[src/rtl/adma_dm_axi_r_mc.sv]
// rtl/adma_dm_axi_r_mc.sv - multi-channel AXI R receiver: per-channel burst length queues, beat demux, sticky errors
// Optional macro ADMA_R_OUT_PIPE_EN adds a 2-entry skid on out_* and cuts the out_rdy -> m_rready_o path.
module adma_dm_axi_r_mc #(
   parameter int DMA_CHN_NUM  = 4,
   parameter int MST_ID_W     = 5,
   parameter int ATX_LEN_W    = 8,
   parameter int ATX_DATA_W   = 256,
   parameter int OSTD_PER_CHN = 2,
   parameter int DMA_CHN_NUM_W = $clog2(DMA_CHN_NUM)
) (
   input  logic                                              clk,
   input  logic                                              rst,
   input  logic [DMA_CHN_NUM_W-1:0]                          atx_chn_id,
   input  logic [ATX_LEN_W-1:0]                              atx_arlen,
   input  logic                                              atx_vld,
   output logic                                              atx_rdy,
   input  logic [MST_ID_W-1:0]                               m_rid_i,
   input  logic [ATX_DATA_W-1:0]                             m_rdata_i,
   input  logic [1:0]                                        m_rresp_i,
   input  logic                                              m_rlast_i,
   input  logic                                              m_rvalid_i,
   output logic                                              m_rready_o,
   output logic [DMA_CHN_NUM_W-1:0]                          out_chn_id,
   output logic [ATX_DATA_W-1:0]                             out_rdata,
   output logic                                              out_last,
   output logic                                              out_vld,
   input  logic                                              out_rdy,
   output logic [DMA_CHN_NUM*($clog2(OSTD_PER_CHN)+1)-1:0]   chn_ostd,
   output logic [DMA_CHN_NUM*2-1:0]                          chn_err,
   input  logic [DMA_CHN_NUM-1:0]                            err_clr
);

   localparam int CHN_W = DMA_CHN_NUM_W;
   localparam int OW    = $clog2(OSTD_PER_CHN) + 1;
   localparam int PW    = (OSTD_PER_CHN > 1) ? $clog2(OSTD_PER_CHN) : 1;

   logic [OW-1:0]        q_cnt    [DMA_CHN_NUM];
   logic [PW-1:0]        q_wp     [DMA_CHN_NUM];
   logic [PW-1:0]        q_rp     [DMA_CHN_NUM];
   logic [ATX_LEN_W-1:0] q_len    [DMA_CHN_NUM][OSTD_PER_CHN];
   logic [ATX_LEN_W-1:0] beat_cnt [DMA_CHN_NUM];
   logic [1:0]           err_q    [DMA_CHN_NUM];

   logic [DMA_CHN_NUM-1:0] full_v, push_v, pop_v, fwd_v, acc_v;
   logic [CHN_W-1:0]       r_ch;
   logic [ATX_LEN_W-1:0]   head_len;
   logic                   r_exp, r_exp_last, r_acc, r_fwd, r_pop, atx_push, fwd_rdy;
   logic [1:0]             r_code;
   logic                   unused_ok;

   function automatic logic [PW-1:0] ptr_inc(input logic [PW-1:0] p);
      return (p == PW'(OSTD_PER_CHN - 1)) ? '0 : p + PW'(1);
   endfunction

   assign unused_ok  = ^{m_rid_i, m_rresp_i[0]};
   assign r_ch       = m_rid_i[CHN_W-1:0];
   assign r_exp      = (q_cnt[r_ch] != '0);
   assign head_len   = q_len[r_ch][q_rp[r_ch]];
   assign r_exp_last = (beat_cnt[r_ch] == head_len);

   // Beats for a channel with nothing queued never wait on the output side.
   assign m_rready_o = ~rst & (fwd_rdy | ~r_exp);
   assign r_acc      = m_rvalid_i & m_rready_o;
   assign r_fwd      = r_acc & r_exp;
   assign r_pop      = r_fwd & r_exp_last;

   always_comb begin
      r_code = 2'b00;
      if (!r_exp)
         r_code = 2'b11;
      else if (m_rlast_i != r_exp_last)
         r_code = 2'b10;
      else if (m_rresp_i[1])
         r_code = 2'b01;
   end

   // A full queue still takes a record when its head retires in the same cycle.
   assign atx_rdy  = ~rst & (~full_v[atx_chn_id] | (r_pop & (r_ch == atx_chn_id)));
   assign atx_push = atx_vld & atx_rdy;

   always_comb begin
      full_v   = '0;
      push_v   = '0;
      pop_v    = '0;
      fwd_v    = '0;
      acc_v    = '0;
      chn_ostd = '0;
      chn_err  = '0;
      for (int c = 0; c < DMA_CHN_NUM; c++) begin
         full_v[c]           = (q_cnt[c] == OW'(OSTD_PER_CHN));
         push_v[c]           = atx_push & (atx_chn_id == CHN_W'(c));
         pop_v[c]            = r_pop & (r_ch == CHN_W'(c));
         fwd_v[c]            = r_fwd & (r_ch == CHN_W'(c));
         acc_v[c]            = r_acc & (r_ch == CHN_W'(c));
         chn_ostd[c*OW +: OW] = q_cnt[c];
         chn_err[c*2 +: 2]    = err_q[c];
      end
   end

   always_ff @(posedge clk) begin
      if (rst) begin
         for (int c = 0; c < DMA_CHN_NUM; c++) begin
            q_cnt[c]    <= '0;
            q_wp[c]     <= '0;
            q_rp[c]     <= '0;
            beat_cnt[c] <= '0;
            err_q[c]    <= 2'b00;
         end
      end else begin
         for (int c = 0; c < DMA_CHN_NUM; c++) begin
            if (push_v[c]) begin
               q_len[c][q_wp[c]] <= atx_arlen;
               q_wp[c]           <= ptr_inc(q_wp[c]);
            end
            if (pop_v[c])
               q_rp[c] <= ptr_inc(q_rp[c]);
            if (push_v[c] && !pop_v[c])
               q_cnt[c] <= q_cnt[c] + OW'(1);
            else if (!push_v[c] && pop_v[c])
               q_cnt[c] <= q_cnt[c] - OW'(1);
            // The burst ends on the counter, whatever RLAST says.
            if (fwd_v[c])
               beat_cnt[c] <= r_exp_last ? '0 : beat_cnt[c] + ATX_LEN_W'(1);
            if (acc_v[c] && (r_code != 2'b00) && ((err_q[c] == 2'b00) || err_clr[c]))
               err_q[c] <= r_code;
            else if (err_clr[c])
               err_q[c] <= 2'b00;
         end
      end
   end

`ifdef ADMA_R_OUT_PIPE_EN
   logic [ATX_DATA_W-1:0] sk_data [2];
   logic [CHN_W-1:0]      sk_chn  [2];
   logic                  sk_last [2];
   logic [1:0]            sk_cnt;
   logic                  sk_wp, sk_rp, sk_pop;

   assign fwd_rdy    = (sk_cnt != 2'd2);
   assign sk_pop     = out_vld & out_rdy;
   assign out_vld    = (sk_cnt != 2'd0);
   assign out_chn_id = sk_chn[sk_rp];
   assign out_rdata  = sk_data[sk_rp];
   assign out_last   = sk_last[sk_rp];

   always_ff @(posedge clk) begin
      if (rst) begin
         sk_cnt <= 2'd0;
         sk_wp  <= 1'b0;
         sk_rp  <= 1'b0;
      end else begin
         if (r_fwd) begin
            sk_data[sk_wp] <= m_rdata_i;
            sk_chn[sk_wp]  <= r_ch;
            sk_last[sk_wp] <= r_exp_last;
            sk_wp          <= ~sk_wp;
         end
         if (sk_pop)
            sk_rp <= ~sk_rp;
         if (r_fwd && !sk_pop)
            sk_cnt <= sk_cnt + 2'd1;
         else if (!r_fwd && sk_pop)
            sk_cnt <= sk_cnt - 2'd1;
      end
   end
`else
   assign fwd_rdy    = out_rdy;
   assign out_vld    = ~rst & m_rvalid_i & r_exp;
   assign out_chn_id = r_ch;
   assign out_rdata  = m_rdata_i;
   assign out_last   = r_exp_last;
`endif

endmodule

[config.mk]
export PLATFORM = asap7
export DESIGN_NAME = adma_dm_axi_r_mc
export DESIGN_NICKNAME = d
export VERILOG_FILES = /design/src/rtl/adma_dm_axi_r_mc.sv
export SDC_FILE = /design/constraint.sdc
export NUM_CORES = 1
export LEC_CHECK = 0
export BUFFER_PORTS_ARGS = -buffer_cell BUFx2_ASAP7_75t_R
export CELL_PAD_IN_SITES_DETAIL_PLACEMENT = 1
export CELL_PAD_IN_SITES_GLOBAL_PLACEMENT = 1
export CORE_UTILIZATION = 29
export CORNER = BC
export DETAILED_ROUTE_END_ITERATION = 7
export GPL_ROUTABILITY_DRIVEN = 0
export PLACE_DENSITY = 0.82
export SYNTH_ARGS = -nofsm -noshare
export SYNTH_HDL_FRONTEND = slang
export SYNTH_SLANG_ARGS = --single-unit
[constraint.sdc]
# times in ps, capacitances in fF
create_clock -name clk -period 295 [get_ports clk]
set_clock_uncertainty 5 [all_clocks]
set_input_delay 29.5 -clock clk [delete_from_list [all_inputs] [get_ports clk]]
set_output_delay 29.5 -clock clk [all_outputs]
set_load 2 [all_outputs]
==> impl_metrics.json, run 1 <==
{
  "drt_iter0_drc": 243,
  "post-place-ws_ps": -37.2,
  "avgRoutedWirePerCell_um": 2.59,
  "die_x_um": 22.1,
  "wl_m3_um": 1370,
  "netlist_top_cells_area": "DFFHQNx1 30%, BUFx2 17%, AO21x1 11%",
  "synth_seq_cells": 120,
  "start_kind": "register",
  "pin_count": 561,
  "area_delta_synth_final_pct": 2.23,
  "ys_types": 34,
  "max_slew_margin_pct": 73.6,
  "required_ps": 261,
  "vias": 8576,
  "layout.nets": 1244,
  "setup_ws_ps": -39.9,
  "hold_class": "in2reg",
  "rows": 74,
  "max_cap_viol_count": 0,
  "clk_pin_slew_ps": 11,
  "numCtsBuffers": 17,
  "n_antenna_cell": 0,
  "first_global_vias": 7890,
  "route.detailed.drc": 0,
  "grt_max_degree": 34,
  "critPathKind": "reg2out",
  "crit_arrival_ps": 300,
  "synth_nets": 1375,
  "drt_first_pass_iters": 4,
  "setup_viol": 97,
  "final_common_cell": "INVx1",
  "fp.coreArea_um2": 400,
  "layout-drive-gt1-share_pct": 30.5,
  "grt_util_all_layers_pct": 7.14,
  "yosysSeqAreaShare_pct": 30.0,
  "yosys_warnings": 1,
  "grt_pass1_wl_um": 4340,
  "hold_depth": 4,
  "start_util_pct": 29.2,
  "syn-mean-instance-area_um2": 0.107,
  "clock_latency_ps": 63,
  "die_h_um": 22.1,
  "cts-root-buf": "BUFx4",
  "final_cell_mix": "142 x INVx1, 138 x AO21x1, 120 x DFFHQNx1",
  "worst-path-max-fanout": 6,
  "post-route-period-util_pct": 114,
  "cellLeakagePower_nw": 82.0,
  "hpwl_um": 1980,
  "violations": "setup timing",
  "wl_m2_um": 977,
  "cts_max_level": 4,
  "final-max-slew-violation-count": 0,
  "overflow": 0,
  "tightest_slew_ps": 84.5,
  "reg2regPathDepth": 12,
  "synth_top_area_share_pct": 30.0,
  "m4_wirelength_um": 268,
  "peakVddDrop_uv": 4660,
  "final_cells": 1121,
  "cts_tree": "built",
  "via_per_inst": 7.65,
  "ant_nets": 0,
  "syn_area_um2": 117,
  "io_buffers": 44,
  "synth_cells": 1092,
  "fmax_mhz": 2990,
  "status": "finished, violations left",
  "holdWs_ps": 3.50,
  "setup-tns-final_ps": -1626,
  "grt_setup_unrepaired": "true",
  "endpoint_kind": "output port",
  "power.density_mw_per_mm2": 15000,
  "fin_total_pwr_mw": 1.79,
  "clock_sinks": 120,
  "dp.cells": 1042,
  "design.die.area_um2": 487,
  "clockBufferDepth": 2,
  "yosysTopAreaCell": "DFFHQNx1",
  "post-route-min-period_ps": 335,
  "wl_um": 2910,
  "hold_viol": 0
}
==> logic make-up (layout without fill, tap and decap cells) <==
kind of cell	count (synthesis)	after routing	synth area share, %
and+or+nand+nor	279	283	22.1
DFF	120	120	30.0
AOI/OAI and AO/OA	246	246	22.4
buffers and inverters	442	319	24.8
xor gates and xnor gates	5	5	0.699
==> per-layer routing <==
metal / GRT usage [%] / vias to the layer above
M1: - / 3122
M2: 14.0 / 4465
M3: 14.1 / 462
M4: 2.27 / 377
M5: 3.47 / 146
M6: 1.94 / 4
M7: 0 / -
==> area by class of cell <==
type                            instances  area, µm²
Timing Repair Buffer                  144       14.6
Fill cell                            2182        281
Inverter                              144       6.36
Tap cell                              148       4.32
Multi-Input combinational cell        534       54.0
Clock inverter                          5      0.394
Sequential cell                       120       35.0
Clock buffer                           26       4.68
==> power breakdown <==
group	total, mW	leakage, nW	internal (mW)	switching [mW]
combinational	0.312	57.9	0.159	0.154
clock	0.709	4.60	0.438	0.270
sequential	0.773	19.5	0.731	0.0425
==> cells in the mapped netlist <==
library cell,n
OAI21x1,7
DFFHQNx1,120
NAND2x1,53
OR4x1,15
AND4x1,14
OR3x1,24
AO32x1,8
NAND3x1,1
AND5x1,3
OR2x2,15
INVx3,2
OA211x2,39
AOI211x1,5
AO211x2,6
AO22x1,4
NAND2x2,11
BUFx4f,4
XNOR2x2,4
OA22x2,3
OAI22x1,6
BUFx6f,7
BUFx3,11
AND3x1,94
OA21x2,4
XNOR2x1,1
AND5x2,1
AOI21x1,8
INVx1,142
AOI22x1,5
NOR2x1,25
AO221x1,9
AND2x2,23
BUFx2,276
AO21x1,142
==> stage by stage <==
stage                     util, %  instance area (µm²)
after CTS                    29.8                  119
after detailed placement     27.0                  108
after global placement       27.0                  108
final                        29.8                  119
after floorplan                 -                  117
after global routing         29.8                  119
==> worst paths after layout <==
path                             startpoint                         to  slack (ps)
setup / recovery          q_rp[3]$_DFFE_PP_                    atx_rdy         -40
hold / removal                   m_rvalid_i  err_q[1][0]$_SDFFCE_PP0P_           4
setup reg to reg      q_rp[1]$_SDFFCE_PP0P_      q_len[3][3]$_DFFE_PP_         -28
hold reg to reg   err_q[0][0]$_SDFFCE_PP0P_  err_q[0][0]$_SDFFCE_PP0P_          36
==> what timing repair did <==
action,CTS,global route
hold endpoints to repair,72,0
setup buffers,10,1
resized for setup,70,1
pin swaps,44,15
cloned,19,0
hold buffers,19,0
setup endpoints to repair,85,119
==> critical path, cell delays in order, from the launching register on <==
cell      delay (ps)
DFFHQNx1          39
AND2x2            18
AOI211x1          14
BUFx6f            21
OR4x1             24
OA21x2            14
XNOR2x2           21
AND5x2            32
BUFx6f            14
AO21x1            12
AND2x2            14
BUFx3             13
==> state kept, by name (all words and copies together) (netlist names) <==
| signal | flops |
|---|---|
| q_cnt | 8 |
| err_q | 8 |
| q_wp | 4 |
| q_rp | 4 |
| beat_cnt | 32 |
| q_len | 64 |
(Power assumes the default switching activity.)
==> run 2: changes to the inputs <==
- CORE_ASPECT_RATIO: unset -> 0.75
- CORE_MARGIN: unset -> 0.75
==> run 2 against run 1 <==
Final cell count down 0.71%. The flow still finishes with violations (setup timing). Hold slack improved by 1.9 ps. Worst setup slack got worse by 13 ps. Global-route usage is 0.95 points higher.
==> impl_metrics.json, run 2 (same netlist as run 1, synthesis figures left out) <==
{
  "status": "finished, violations left",
  "violations": "setup timing",
  "path_cells": "AND2x2, AOI211x1, BUFx3, OR4x1, OA21x2, XNOR2x2, AND5x2, BUFx6f, AO21x1, AND2x2, BUFx3",
  "p_int_mw": 1.51,
  "power.density_mw_per_mm2": 17100,
  "setup_viol": 120,
  "cts_tree": "built",
  "combPwrFrac_pct": 14.9,
  "vias": 8890,
  "tightest_slew_ps": 88.4,
  "final_cell_area_um2": 124,
  "fin_total_pwr_mw": 2.12,
  "fin_util_pct": 31.1,
  "start_util_pct": 29.2,
  "cts-root-buf": "BUFx8",
  "final_cell_mix": "141 x INVx1, 138 x AO21x1, 120 x DFFHQNx1",
  "start_kind": "register",
  "largest_reg_flops": 64,
  "worst-path-max-fanout": 6,
  "io_buffers": 44,
  "holdWs_ps": 5.39,
  "grt_setup_unrepaired": "true",
  "cellLeakagePower_nw": 86.5,
  "dp.cells": 1028,
  "setup-tns-final_ps": -3855,
  "setup_ws_ps": -52.8,
  "max_cap_viol_count": 0,
  "die_h_um": 18.9,
  "ant_nets": 0,
  "n_antenna_cell": 0,
  "pin_count": 561,
  "critPathKind": "reg2out",
  "layout.nets": 1255,
  "post-route-min-period_ps": 348,
  "clk_pin_slew_ps": 13,
  "p_sw_uw": 615,
  "grt_util_all_layers_pct": 8.09,
  "max_stage_delay_ps": 39,
  "swShare_pct": 29.0,
  "clock_power_share_pct": 48.6,
  "overflow": 0,
  "first_global_vias": 8171,
  "design.die.area_um2": 466,
  "crit_arrival_ps": 313,
  "placed_area_um2": 108,
  "final_cells": 1113,
  "hpwl_um": 2350,
  "hold_class": "in2reg",
  "hold_viol": 0,
  "wl_um": 3350,
  "fp.coreArea_um2": 400,
  "final_common_cell": "INVx1",
  "peakVddDrop_uv": 6380,
  "required_ps": 261,
  "avgRoutedWirePerCell_um": 3.01,
  "drt_iter0_drc": 219,
  "post-place-ws_ps": -37.9,
  "clockBufferDepth": 2,
  "seqPwrFrac_pct": 36.5,
  "grt_max_degree": 24,
  "via_per_inst": 7.99,
  "clock_sinks": 120,
  "max_slew_margin_pct": 72.4,
  "slowest_stage": "DFFHQNx1",
  "die_x_um": 24.7,
  "endpoint_kind": "output port",
  "post-route-period-util_pct": 118,
  "numCtsBuffers": 17,
  "area_delta_synth_final_pct": 6.55,
  "cts_max_level": 4,
  "final-max-slew-violation-count": 0,
  "layout-drive-gt1-share_pct": 31.5,
  "route.detailed.drc": 0,
  "grt_pass1_wl_um": 4660,
  "rows": 64,
  "drt_first_pass_iters": 4,
  "fmax_mhz": 2870,
  "clock_latency_ps": 62
}
[run 2: cell count changes in the layout (fill, tap and decap cells not counted), sizes merged]
cell / before / now
BUF: 170 / 173
INV: 149 / 148
CKINVDC: 0 / 10
[run 2: timing repair]
item                                   CTS  global route
pin swaps                               12            81
gates cloned                             5             9
hold buffers                            17             1
setup endpoints to repair               57           121
resized for setup                       19            52
endpoints found under the hold margin   43             2
setup buffers                           10            14
[run 2: worst paths after layout]
check / start / end / slack [ps] / cells past startpoint
worst max-delay path: q_rp[1]$_SDFFCE_PP0P_ / atx_rdy / -53 / 11
worst min-delay path: m_rresp_i[1] / err_q[2][0]$_SDFFCE_PP0P_ / 5 / 4
worst max register to register: q_rp[1]$_SDFFCE_PP0P_ / beat_cnt[2][6]$_SDFFCE_PP0P_ / -52 / 16
worst min register to register: err_q[1][0]$_SDFFCE_PP0P_ / err_q[1][0]$_SDFFCE_PP0P_ / 36 / 1
[run 2: per-layer routing]
metal	GRT usage [%]	wire, µm	vias to the layer above
M7	0	1	-
M6	4.85	173	14
M5	3.67	279	264
M4	4.98	514	375
M3	12.9	1280	522
M2	16.0	1100	4570
M1	-	-	3145
[run 2: layout make-up]
cell class	count	area (µm²)
Fill cell	2178	276
Multi-Input combinational cell	534	54.0
Sequential cell	120	35.0
Timing Repair Buffer	155	15.7
Inverter	144	6.37
Clock buffer	18	5.74
Clock inverter	14	3.89
Tap cell	128	3.73
[run 2: power groups by stage]
| stage | Clock [mW] | Combinational (mW) | Sequential, mW |
|---|---|---|---|
| after detailed placement | 0 | 0.293 | 0.791 |
| after global placement | 0 | 0.290 | 0.790 |
| after global routing | 1.06 | 0.331 | 0.777 |
| after CTS | 1.03 | 0.307 | 0.774 |
| after floorplan | 0 | 0.354 | 0.781 |
| final | 1.03 | 0.317 | 0.774 |
[run 2: critical path: cells and delay by family (launching register included)]
family,cells,cell delay (ps)
xor gates and xnor gates,1,21
and+or+nand+nor,4,94
DFF,1,39
AOI/OAI and AO/OA,3,40
buffers and inverters,3,51
